`src/rtl/pwm_cmd_sequencer.sv`:
```
// Two-source motor command front-end for the PWM block: priority arbitration,
// per-byte slew limiting toward the accepted target, and a watchdog failsafe to neutral.
module pwm_cmd_sequencer #(
    parameter int unsigned TICK_DIV      = 1000,
    parameter int unsigned STEP          = 8,
    parameter int unsigned TIMEOUT_TICKS = 500,
    parameter int unsigned HOLD_TICKS    = 250,
    parameter logic [7:0]  NEUTRAL_DIR   = 8'h80,
    parameter logic [7:0]  NEUTRAL_SPD   = 8'h00
) (
    input  logic        clk,
    input  logic        rst,
    input  logic        enable,
    input  logic        a_valid,
    input  logic [15:0] a_data,
    output logic        a_ready,
    input  logic        m_valid,
    input  logic [15:0] m_data,
    output logic        m_ready,
    output logic [15:0] cmd_out,
    output logic        busy,
    output logic        timeout,
    output logic        src
);

    localparam int unsigned PW = (TICK_DIV > 2) ? $clog2(TICK_DIV) : 1;
    localparam int unsigned WW = $clog2(TIMEOUT_TICKS + 1);
    localparam int unsigned HW = (HOLD_TICKS > 0) ? $clog2(HOLD_TICKS + 1) : 1;
    localparam logic [15:0] NEUTRAL = {NEUTRAL_DIR, NEUTRAL_SPD};

    localparam logic [1:0] ST_IDLE     = 2'd0;
    localparam logic [1:0] ST_RAMP     = 2'd1;
    localparam logic [1:0] ST_FAILSAFE = 2'd2;

    logic [15:0]   cmd_q, cmd_d;
    logic [15:0]   target_q, target_d;
    logic          busy_q, busy_d;
    logic          timeout_q, timeout_d;
    logic          src_q, src_d;
    logic [PW-1:0] presc_q, presc_d;
    logic [WW-1:0] wdog_q, wdog_d;
    logic [HW-1:0] hold_q, hold_d;
    logic [1:0]    state_q, state_d;

    logic tick, accept_m, accept_a, accept, expire;

    // One slew step of a single byte; never wraps and never overshoots.
    function automatic logic [7:0] slew(input logic [7:0] cur, input logic [7:0] tgt);
        logic [7:0] diff;
        diff = (tgt > cur) ? (tgt - cur) : (cur - tgt);
        if (diff <= 8'(STEP)) begin
            return tgt;
        end
        return (tgt > cur) ? (cur + 8'(STEP)) : (cur - 8'(STEP));
    endfunction

    assign m_ready = enable & ~rst;
    assign a_ready = enable & ~rst & ~m_valid & (hold_q == '0);

    assign cmd_out = cmd_q;
    assign busy    = busy_q;
    assign timeout = timeout_q;
    assign src     = src_q;

    always_comb begin
        cmd_d     = cmd_q;
        target_d  = target_q;
        timeout_d = timeout_q;
        src_d     = src_q;
        presc_d   = presc_q;
        wdog_d    = wdog_q;
        hold_d    = hold_q;
        state_d   = state_q;
        tick      = (presc_q == PW'(TICK_DIV - 1));
        accept_m  = m_valid & m_ready;
        accept_a  = a_valid & a_ready;
        accept    = accept_m | accept_a;
        expire    = 1'b0;

        if (!enable) begin
            cmd_d     = NEUTRAL;
            target_d  = NEUTRAL;
            timeout_d = 1'b0;
            presc_d   = '0;
            wdog_d    = '0;
            hold_d    = '0;
            state_d   = ST_IDLE;
        end else begin
            presc_d = tick ? '0 : (presc_q + PW'(1));
            // Ramp uses the pre-accept target so a new command moves on the following tick.
            if (tick) begin
                cmd_d = {slew(cmd_q[15:8], target_q[15:8]), slew(cmd_q[7:0], target_q[7:0])};
                if (hold_q != '0) begin
                    hold_d = hold_q - HW'(1);
                end
            end
            if (accept_m) begin
                hold_d = HW'(HOLD_TICKS);
            end
            if (accept) begin
                target_d  = accept_m ? m_data : a_data;
                src_d     = accept_m;
                wdog_d    = '0;
                timeout_d = 1'b0;
            end else if (tick && (wdog_q != WW'(TIMEOUT_TICKS))) begin
                wdog_d = wdog_q + WW'(1);
                if (wdog_q == WW'(TIMEOUT_TICKS - 1)) begin
                    expire    = 1'b1;
                    target_d  = NEUTRAL;
                    timeout_d = 1'b1;
                end
            end

            case (state_q)
                ST_IDLE, ST_RAMP: begin
                    if (expire) state_d = ST_FAILSAFE;
                    else        state_d = (cmd_d != target_d) ? ST_RAMP : ST_IDLE;
                end
                ST_FAILSAFE: begin
                    if (accept) state_d = (cmd_d != target_d) ? ST_RAMP : ST_IDLE;
                end
                default: state_d = ST_IDLE;
            endcase
        end
        busy_d = (cmd_d != target_d);
    end

    always_ff @(posedge clk) begin
        if (rst) begin
            cmd_q     <= NEUTRAL;
            target_q  <= NEUTRAL;
            busy_q    <= 1'b0;
            timeout_q <= 1'b0;
            src_q     <= 1'b0;
            presc_q   <= '0;
            wdog_q    <= '0;
            hold_q    <= '0;
            state_q   <= ST_IDLE;
        end else begin
            cmd_q     <= cmd_d;
            target_q  <= target_d;
            busy_q    <= busy_d;
            timeout_q <= timeout_d;
            src_q     <= src_d;
            presc_q   <= presc_d;
            wdog_q    <= wdog_d;
            hold_q    <= hold_d;
            state_q   <= state_d;
        end
    end

endmodule
```
`config.mk`:
```
export PLATFORM = ihp-sg13g2
export DESIGN_NAME = pwm_cmd_sequencer
export DESIGN_NICKNAME = d
export VERILOG_FILES = /design/src/rtl/pwm_cmd_sequencer.sv
export SDC_FILE = /design/constraint.sdc
export NUM_CORES = 1
export LEC_CHECK = 0
export BUFFER_PORTS_ARGS = -buffer_cell sg13g2_buf_4
export CAP_MARGIN = 20
export CORE_MARGIN = 17
export CORE_UTILIZATION = 60
export CTS_BUF_LIST = sg13g2_buf_2 sg13g2_buf_4 sg13g2_buf_8
export CTS_CLUSTER_SIZE = 6
export DETAILED_ROUTE_END_ITERATION = 7
export GPL_ROUTABILITY_DRIVEN = 0
export HOLD_SLACK_MARGIN = 0.06
export PLACE_DENSITY = 0.85
export SYNTH_ARGS = -nofsm -noshare
export SYNTH_HDL_FRONTEND = slang
export SYNTH_SLANG_ARGS = --single-unit
```
`constraint.sdc`:
```
create_clock -name clk -period 6.4 [get_ports clk]
set_input_delay 0.64 -clock clk [delete_from_list [all_inputs] [get_ports clk]]
set_output_delay 0.64 -clock clk [all_outputs]
set_load 0.02 [all_outputs]
```
==> reports/metrics.cfg, run 1 <==
[outcome]
status=finished with violations
violations=max-fanout violations

[clock_tree]
cts_setup_buffers=0
cts_tree=done
numCtsBuffers=17
clockRootBuffer=buf_4
cts_sinks=62
cts.htree.levels=4
cts_hold_buf=0
clock_latency_ns=0.33
cts_buffer_depth=2
clk_pin_slew_ns=0.03
cts_resized=0

[global_route]
grt_pass1_vias=4549
grt_remaining_overflow=0
gr-usage-metal3=0.151
grt_max_degree=17
grt_use_total=0.103
use_metal4=0.00171
busiest_layer=Metal2
metal2_usage=0.275
antenna_found_initial=0
grt_pass1_wl_mm=28.8

[route]
drc_errors=0
drt-initial-drc-count=402
num_vias=4716
via_per_inst=6.38
wl_mm=17.8
dr.pass1.iters=4
wl_per_cell_um=24.0
postRouteAntennaNets=0

[min_path]
hold_class=flop to flop
min_delay_path_depth=2
min_from=timeout
hold-path-endpoint=timeout

[critical_path]
cp_max_fo=8
ff2ff_path_depth=16
r2r_setup_slack_ns=3.41
r2r_start=cmd_out[11]
crit_required_ns=6.60
cp-start-kind=flop
crit_path_end_kind=flop
critPathKind=flop to flop
reg2reg_to=busy
crit_arrival_ns=3.19

[layout]
synthToLayoutAreaGrowth_pct=16.9
drive_above_1_share=0.110
n_antenna_cell=0
ff_latch_area_sq_mm=0.00304
multi_input_area_sq_mm=0.00516
fillers=669
final_nets=776

[flow_run]
drv_cap=0

[placed_design]
dp_hpwl_mm=14.2
pre_cts_ws_ns=3.52
io_buffers=57

[floorplan]
nWellTaps=0
start_util=0.621
io_pins=58
die_area_sq_mm=0.0240
row_count=31
fp.dieH_um=155
coreArea_sq_mm=0.0141
die-width_um=155

[synth]
syn-instance-count=620
yosysUniqueCellTypes=33
synth-seq-area-share=0.347
ys_warn_count=1
syn_avg_cell_area_sq_um=14.1
synth_area_sq_mm=0.00876
ys_seq_elements=62
ys.flop_type=dfrbpq_1

[sta]
slew_headroom=0.664
fmax_ghz=0.334
finalSetupTns_ns=0
drv_fanout=1
min_period_over_period=0.468
drv_slew=0
grt_setup_unrepaired=no
finalHoldViolations=0
whs_ns=0.299
layout_setup_ws_ns=3.41
clock_skew_ns=0.00812
tightest_slew_ns=0.841
setup_viol=0
fin_crit_ns=2.99

[pwr]
fin_total_pwr_mw=0.941
ir_worst_vdd_uv=1530
p_leak_nw=303
powerDensity_mw_per_mm2=91.9

-- placed cells by master (no fill, tap or decap) --
master	n
a22oi_1	21
nor3_1	12
nor2b_1	22
or2_1	2
a221oi_1	18
a21o_1	6
nand3_1	20
and4_1	6
a21oi_1	34
dfrbpq_1	62
nand2b_1	25
and3_1	5
mux2_1	34
buf_8	16
nand3b_1	1
and2_1	18
or3_1	11
tiehi	62
xnor2_1	32
xor2_1	27
nor2_1	72
nor4_1	10
nand2_2	2
buf_4	58
nor4_2	3
nand4_1	14
nand2_1	46
inv_1	32
or4_1	6
buf_1	28
nor3_2	2
o21ai_1	32
-- cell usage after synthesis (2+ instances only) --
master | n | share of area
nor2_1 | 72 | 0.060
dfrbpq_1 | 62 | 0.35
nand2_1 | 46 | 0.038
a21oi_1 | 34 | 0.035
mux2_1 | 34 | 0.070
o21ai_1 | 32 | 0.033
xnor2_1 | 32 | 0.053
buf_1 | 31 | 0.026
inv_1 | 30 | 0.019
xor2_1 | 27 | 0.045
nand2b_1 | 25 | 0.026
nor2b_1 | 22 | 0.023
a22oi_1 | 21 | 0.026
nand3_1 | 20 | 0.021
a221oi_1 | 18 | 0.030
and2_1 | 18 | 0.019
nand4_1 | 14 | 0.017
nor3_1 | 12 | 0.012
buf_2 | 11 | 0.011
or3_1 | 11 | 0.016
nor4_1 | 10 | 0.012
a21o_1 | 6 | 0.0087
and4_1 | 6 | 0.0099
or4_1 | 6 | 0.0099
and3_1 | 5 | 0.0072
buf_4 | 3 | 0.0050
nor4_2 | 3 | 0.0075
nand2_2 | 2 | 0.0025
nor3_2 | 2 | 0.0037
or2_1 | 2 | 0.0021
-- metal layers --
layer / routed length [um] / vias to the layer above
Metal1: - / 2366
Metal2: 9360 / 2177
Metal3: 7480 / 173
Metal4: 921 / 0
Metal5: 0 / -
-- critical path, stage by stage, from the launching register on --
cell and delay (ns):
dfrbpq_1 0.23, buf_1 0.18, nand2b_1 0.23, and2_1 0.15, nand3_1 0.07, nand4_1 0.30, and4_1 0.19, o21ai_1 0.11
nand4_1 0.14, nor3_2 0.31, buf_1 0.23, a21oi_1 0.07, a221oi_1 0.15, xnor2_1 0.14, nand3_1 0.14, nor4_2 0.13
a21oi_1 0.10
-- flip-flops by register name (all words and copies together), names as in the netlist --
signal,cells
busy,1
cmd_out,16
hold_q,8
presc_q,10
src,1
target_q,16
timeout,1
wdog_q,9
-- stage by stage --
| stage | cell area [sq um] | util | std cells |
|---|---|---|---|
| after floorplan | 9210 | - | 681 |
| final | 10200 | 0.726 | 739 |
| after global routing | 10200 | 0.726 | 739 |
| after detailed placement | 9840 | 0.697 | 720 |
| after global placement | 9840 | 0.697 | 720 |
| after CTS | 10200 | 0.726 | 739 |
-- worst max-delay path by stage --
stage	startpoint	slack, ns	cells after the start	end
after CTS	cmd_out[11]	3.48	15	busy
final	cmd_out[11]	3.41	16	busy
after floorplan	rst	3.92	17	busy
after global routing	cmd_out[11]	3.14	15	busy
after detailed placement	rst	3.52	15	busy
after global placement	enable	3.61	15	busy
-- where the power goes --
part / switching [mW] / internal (mW)
Clock: 0.110 / 0.189
Combinational: 0.0583 / 0.0519
Sequential: 0.00358 / 0.528
-- cell families (layout without fill, tap and decap cells) --
kind of cell / after synthesis / in the layout / synth area share
flops: 62 / 62 / 0.347
mux: 34 / 34 / 0.0704
compound gates: 111 / 111 / 0.133
other cells: 1 / 62 / 0.000828
buf+inv: 76 / 134 / 0.0634
xor+xnor: 59 / 59 / 0.0977
simple gates: 277 / 277 / 0.288
-- final cells by class --
cell class	instances	share of cell area
clock inverter	2	0.00106
clock buffer	17	0.0382
inverter	30	0.0159
timing repair buffer	85	0.101
multi-input combinational	481	0.504
sequential	62	0.296
tie	62	0.0439
(Power assumes the default switching activity.)
==> run 2, diff against run 1 <==
==> constraint.sdc (replaced) <==
create_clock -name clk -period 2.9 [get_ports clk]
set_input_delay 0.29 -clock clk [delete_from_list [all_inputs] [get_ports clk]]
set_output_delay 0.29 -clock clk [all_outputs]
set_load 0.02 [all_outputs]
==> run 2 against run 1 <==
Net effect:
- the flow still finishes with violations (max-fanout violations)
- clock skew hardly changed
- first-iteration DRC count is 35% lower
- non-clock buffer count is 19 higher
- die area stayed put
- wire length is 3.1% higher
- sequential share of layout area is 0.44 points lower
- register-to-register slack worse by 3.2 ns
- largest cell class unchanged
- largest power group unchanged
==> reports/metrics.cfg, run 2 (synthesis results as in run 1) <==
[global_route]
grt_use_total=0.104  ; +0.000789
grt_pass1_vias=4687  ; +3.0%
grt_max_degree=17  ; unchanged
antenna_found_initial=0  ; unchanged
grt_remaining_overflow=0  ; unchanged
grt_pass1_wl_mm=29.2  ; +1.4%

[critical_path]
crit_required_ns=3.10  ; -3.50 ns
critPathKind=flop to flop
cp_max_fo=5  ; -3
critPathLaunch=cmd_out[8]
crit_arrival_ns=2.90  ; -0.29 ns
r2r_start=cmd_out[8]
cp_slowest_cell=nand4_1
max_stage_delay_ns=0.28  ; -0.03 ns
crit_chain=nor2b_1, a221oi_1, or3_1, nand4_1, a221oi_1, a21oi_1, mux2_1, nor3_2, buf_1, nand2_2, mux2_1, xor2_1, or4_1, nor4_2, a21oi_1
crit_path_end_kind=flop
cp-start-kind=flop

[flow_run]
drv_cap=0  ; unchanged

[floorplan]
io_pins=58  ; unchanged
coreArea_sq_mm=0.0141  ; unchanged
start_util=0.621  ; unchanged
nWellTaps=0  ; unchanged
die_area_sq_mm=0.0240  ; unchanged
fp.dieH_um=155  ; unchanged
row_count=31  ; unchanged
die-width_um=155  ; unchanged

[pwr]
ir_worst_vdd_uv=2360  ; +55%
powerDensity_mw_per_mm2=201  ; +120%
p_leak_nw=293  ; -3.3%

[sta]
fmax_ghz=0.370  ; +11%
setup_viol=0  ; unchanged
finalSetupTns_ns=0  ; unchanged
drv_fanout=1  ; unchanged
drv_slew=0  ; unchanged
finalHoldViolations=0  ; unchanged
clock_skew_ns=0.00796  ; -0.000164 ns
min_period_over_period=0.931  ; +0.464
slew_headroom=0.818  ; +0.153
fin_crit_ns=2.70  ; -0.291 ns
grt_setup_unrepaired=no
tightest_slew_ns=0.457  ; -0.384 ns

[route]
via_per_inst=6.31  ; -1.1%
postRouteAntennaNets=0  ; unchanged
wl_per_cell_um=24.2  ; +0.56%
dr.pass1.iters=5  ; +1
drt-initial-drc-count=262  ; -35%
num_vias=4785  ; +1.5%
wl_mm=18.3  ; +3.1%
drc_errors=0  ; unchanged

[layout]
final_cells=758  ; +2.6%
synthToLayoutAreaGrowth_pct=19.0
drive_above_1_share=0.123  ; +0.0131
n_antenna_cell=0  ; unchanged
final_common_cell=nor2_1
fillers=649  ; -3.0%
layout_common_cells=nor2_1, tiehi, buf_4, dfrbpq_1, nand2_1
fin_util=0.739  ; +0.0131
final_nets=795  ; +2.4%

[clock_tree]
numCtsBuffers=17  ; unchanged
cts_tree=done
cts.htree.levels=4  ; unchanged
cts_hold_buf=0  ; unchanged
cts_buffer_depth=2  ; unchanged
clock_latency_ns=0.33  ; about the same
clockRootBuffer=buf_4
clk_pin_slew_ns=0.03  ; about the same
cts_sinks=62  ; unchanged

[min_path]
hold_class=primary input to flop
min_from=rst

[outcome]
status=finished with violations
violations=max-fanout violations

[placed_design]
io_buffers=57  ; unchanged
dp.cells=726  ; +0.83%
dp_hpwl_mm=14.4  ; +1.5%

==> run 2: cell count changes in the layout (fill, tap and decap cells not counted), moves of 2 or more <==
cell,previous run,this run
buf_1,28,42
buf_2,0,3
buf_4,58,60
dfrbpq_1,62,57
dfrbpq_2,0,5
==> run 2: routing by layer <==
| metal | share of wire | wire (um) | vias to the layer above | GRT usage |
|---|---|---|---|---|
| Metal1 | - | - | 2408 | - |
| Metal2 | 0.53 | 9620 | 2167 | 0.273 |
| Metal3 | 0.42 | 7620 | 210 | 0.156 |
| Metal4 | 0.059 | 1080 | 0 | 0.00171 |
| Metal5 | 0 | 0 | - | 0 |
==> run 2: layout make-up <==
class	count	area, sq um	area share
Timing Repair Buffer	104	1190	0.114
Clock buffer	17	392	0.0376
Inverter	30	163	0.0157
Clock inverter	2	10.9	0.00104
Tie cell	62	450	0.0431
Sequential cell	62	3050	0.292
Multi-Input combinational cell	481	5180	0.497
==> run 2: path summary, 6_finish.rpt <==
check / endpoint / slack [ns] / cells past startpoint
max: busy / 0.20 / 15
min: cmd_out[11] / 0.1 / 2
max reg2reg: busy / 0.20 / 15
min reg2reg: timeout / 0.30 / 2
==> run 2: where the power goes <==
group	internal [mW]	switching, mW
sequential	1.17	0.00803
combinational	0.124	0.135
clock	0.417	0.245
total	1.71	0.388
==> run 2: timing repair <==
action                                  4_1_cts  5_1_grt
endpoints found under the setup margin        1        1
setup buffers                                 0       13
gates resized for setup                       1        9
pin swaps                                     2       11
==> run 2: worst max-delay path, delay by kind of cell, from the launching register on <==
family | cells | cell delay (ns)
AND/OR/NAND/NOR | 7 | 1.15
AO/OA/AOI/OAI | 4 | 0.60
multiplexers | 2 | 0.33
flip-flops | 1 | 0.23
XOR/XNOR | 1 | 0.14
buffers and inverters | 1 | 0.12
==> run 2: through the flow <==
step	setup slack (ns)	hold slack, ns	power [mW]	area, sq um
after floorplan	0.516	0.282	1.36	9210
after global placement	0.240	0.288	1.42	9890
after detailed placement	0.0315	0.297	1.43	9890
after CTS	0.0389	0.0842	2.09	10300
after global routing	0.0114	0.0749	2.17	10400
final	0.199	0.0963	2.10	10400
==> run 3, diff against run 2 <==
--- a/config.mk
+++ b/config.mk
@@ -8,13 +8,13 @@
 export BUFFER_PORTS_ARGS = -buffer_cell sg13g2_buf_4
 export CAP_MARGIN = 20
 export CORE_MARGIN = 17
-export CORE_UTILIZATION = 60
+export CORE_UTILIZATION = 35
 export CTS_BUF_LIST = sg13g2_buf_2 sg13g2_buf_4 sg13g2_buf_8
 export CTS_CLUSTER_SIZE = 6
 export DETAILED_ROUTE_END_ITERATION = 7
 export GPL_ROUTABILITY_DRIVEN = 0
 export HOLD_SLACK_MARGIN = 0.06
-export PLACE_DENSITY = 0.85
+export PLACE_DENSITY = 0.55
 export SYNTH_ARGS = -nofsm -noshare
 export SYNTH_HDL_FRONTEND = slang
 export SYNTH_SLANG_ARGS = --single-unit
==> run 3 against run 2 <==
Net effect:
- the flow still finishes with violations (max-fanout violations)
- critical path depth unchanged
- final cell count rose by 0.40%
- maximum frequency rose by 0.73%
- sequential power about the same
- clock-buffer cell count is the same
- setup slack improved by 0.020 ns
- register-to-register slack better by 0.02 ns
- final area about the same
- hold slack better by 0.10 ns
- die area increased by 54%
- flip-flop and latch count did not move
==> reports/metrics.cfg, run 3 (synthesis results as in run 1) <==
[floorplan]
nWellTaps=0  ; unchanged
start_util=0.358  ; -0.263
die_area_sq_mm=0.0370  ; +54%
coreArea_sq_mm=0.0245  ; +73%
io_pins=58  ; unchanged
die-width_um=192  ; +24%
fp.dieH_um=192  ; +24%
row_count=41  ; +32%

[placed_design]
io_buffers=57  ; unchanged
dp_hpwl_mm=15.3  ; +5.8%
pre_cts_ws_ns=0.156  ; +0.124 ns

[critical_path]
crit_arrival_ns=2.78  ; -0.12 ns
cp-start-kind=flop
cp_max_fo=8  ; +3
crit_required_ns=3.00  ; -0.10 ns
critPathKind=flop to flop
crit_path_end_kind=flop

[global_route]
grt_pass1_wl_mm=29.9  ; +2.4%
gr-usage-metal3=0.119  ; -0.0371
grt_use_total=0.0698  ; -0.0343
metal2_usage=0.164  ; -0.108
grt_max_degree=17  ; unchanged
busiest_layer=Metal2
grt_pass1_vias=4686  ; -0.021%
use_metal4=0.000481  ; -0.00123
antenna_found_initial=0  ; unchanged
grt_remaining_overflow=0  ; unchanged

[sta]
fin_crit_ns=2.68  ; -0.0196 ns
drv_fanout=1  ; unchanged
fmax_ghz=0.373  ; +0.73%
layout_setup_ws_ns=0.218  ; +0.0196 ns
drv_slew=0  ; unchanged
min_period_over_period=0.925  ; -0.00675
finalHoldViolations=0  ; unchanged
tightest_slew_ns=0.581  ; +0.124 ns
setup_viol=0  ; unchanged
clock_skew_ns=0.00516  ; -0.00280 ns
slew_headroom=0.768  ; -0.0494

[clock_tree]
numCtsBuffers=17  ; unchanged
cts_sinks=62  ; unchanged
cts_hold_buf=0  ; unchanged
cts_tree=done
clockRootBuffer=buf_8
clock_latency_ns=0.23  ; -0.10 ns
cts_buffer_depth=2  ; unchanged
clk_pin_slew_ns=0.03  ; about the same
cts.htree.levels=4  ; unchanged

[route]
num_vias=4618  ; -3.5%
wl_per_cell_um=25.1  ; +4.0%
via_per_inst=6.07  ; -3.9%
drt-metal2-wl_mm=9.73  ; +1.2%
drt-initial-drc-count=269  ; +2.7%
wl_metal3_mm=8.89  ; +17%
wl_metal4_um=495  ; -54%
wl_mm=19.1  ; +4.4%
drc_errors=0  ; unchanged
postRouteAntennaNets=0  ; unchanged
dr.pass1.iters=4  ; -1

[pwr]
combPwrFrac=0.118  ; -0.006
pwr-share-seq=0.558  ; -0.003
switching_share=0.186  ; +0.000760
power.internal_mw=1.71  ; +0.33%
fin_total_pwr_mw=2.10  ; +0.45%
powerDensity_mw_per_mm2=202  ; +0.53%
p_leak_nw=924  ; +220%
clkPwrFrac=0.323  ; +0.007
ir_worst_vdd_uv=2880  ; +22%
switchingPower_mw=0.391  ; +0.87%

[min_path]
hold_class=primary input to flop

[layout]
final_common_cell=nor2_1
synthToLayoutAreaGrowth_pct=19.0  ; about the same
drive_above_1_share=0.112  ; -0.0110
layout_common_cells=nor2_1, dfrbpq_1, tiehi, buf_4, buf_1
final_nets=798  ; +0.38%
n_antenna_cell=0  ; unchanged

[outcome]
violations=max-fanout violations
status=finished with violations

[flow_run]
drv_cap=0  ; unchanged

## run 3: changes by cell type in the layout (fill, tap and decap cells not counted), moves of 3 or more
cell,before,now
buf_1,42,47
dfrbpq_1,57,62
dfrbpq_2,5,0
buf_4,60,57
## run 3: worst paths after layout
kind	start	endpoint	slack [ns]	cells after the start
min reg2reg	timeout	timeout	0.30	2
max	target_q[3]	busy	0.22	15
max reg2reg	target_q[3]	busy	0.22	15
min	rst	cmd_out[11]	0.20	2
## run 3: area by class of cell
type                    instances  area (sq um)
inverters                      30           163
repair buffers                107          1200
flip-flops and latches         62          3040
multi-input cells             481          5170
clock inverters                 2          10.9
fillers                      1549         14000
clock buffers                  17           401
tie cells                      62           450
## run 3: power groups by stage
stage                     registers [mW]  logic [mW]  clock network, mW
after global placement              1.18       0.241                  0
after global routing                1.18       0.276              0.738
after detailed placement            1.19       0.244                  0
after floorplan                     1.18       0.175                  0
after CTS                           1.17       0.246              0.696
final                               1.17       0.249              0.681
## run 3: timing repair
item                                    4_1_cts  5_1_grt
resized for setup                             0        2
endpoints found under the setup margin        0        1
setup buffers                                 0       14
## run 3: per-stage QoR
step           setup TNS [ns]  cell area, sq um  hold WS, ns  instances   util
6_report                    0             10400        0.201        761  0.426
5_1_grt              -0.00233             10400        0.201        761  0.426
4_1_cts                     0             10300        0.192        747  0.422
3_5_place_dp                0              9910        0.295        728  0.405
3_3_place_gp                0              9910        0.290        728  0.405
2_1_floorplan               0              9210        0.282        681      -
## run 3: metal layers
metal / up-vias / share of wire
Metal3: 102 / 0.46
Metal1: 2417 / -
Metal4: 0 / 0.026
Metal5: - / 0
Metal2: 2099 / 0.51
## run 3: critical path, stage by stage (launching register included)
cell	delay [ns]
dfrbpq_1	0.26
inv_1	0.20
nand2_1	0.08
a221oi_1	0.21
or3_1	0.18
nand2_1	0.19
or4_1	0.23
nand3_1	0.05
and4_1	0.23
buf_1	0.18
mux2_1	0.19
inv_1	0.04
a22oi_1	0.09
xnor2_1	0.14
nor4_1	0.18
a21oi_1	0.10
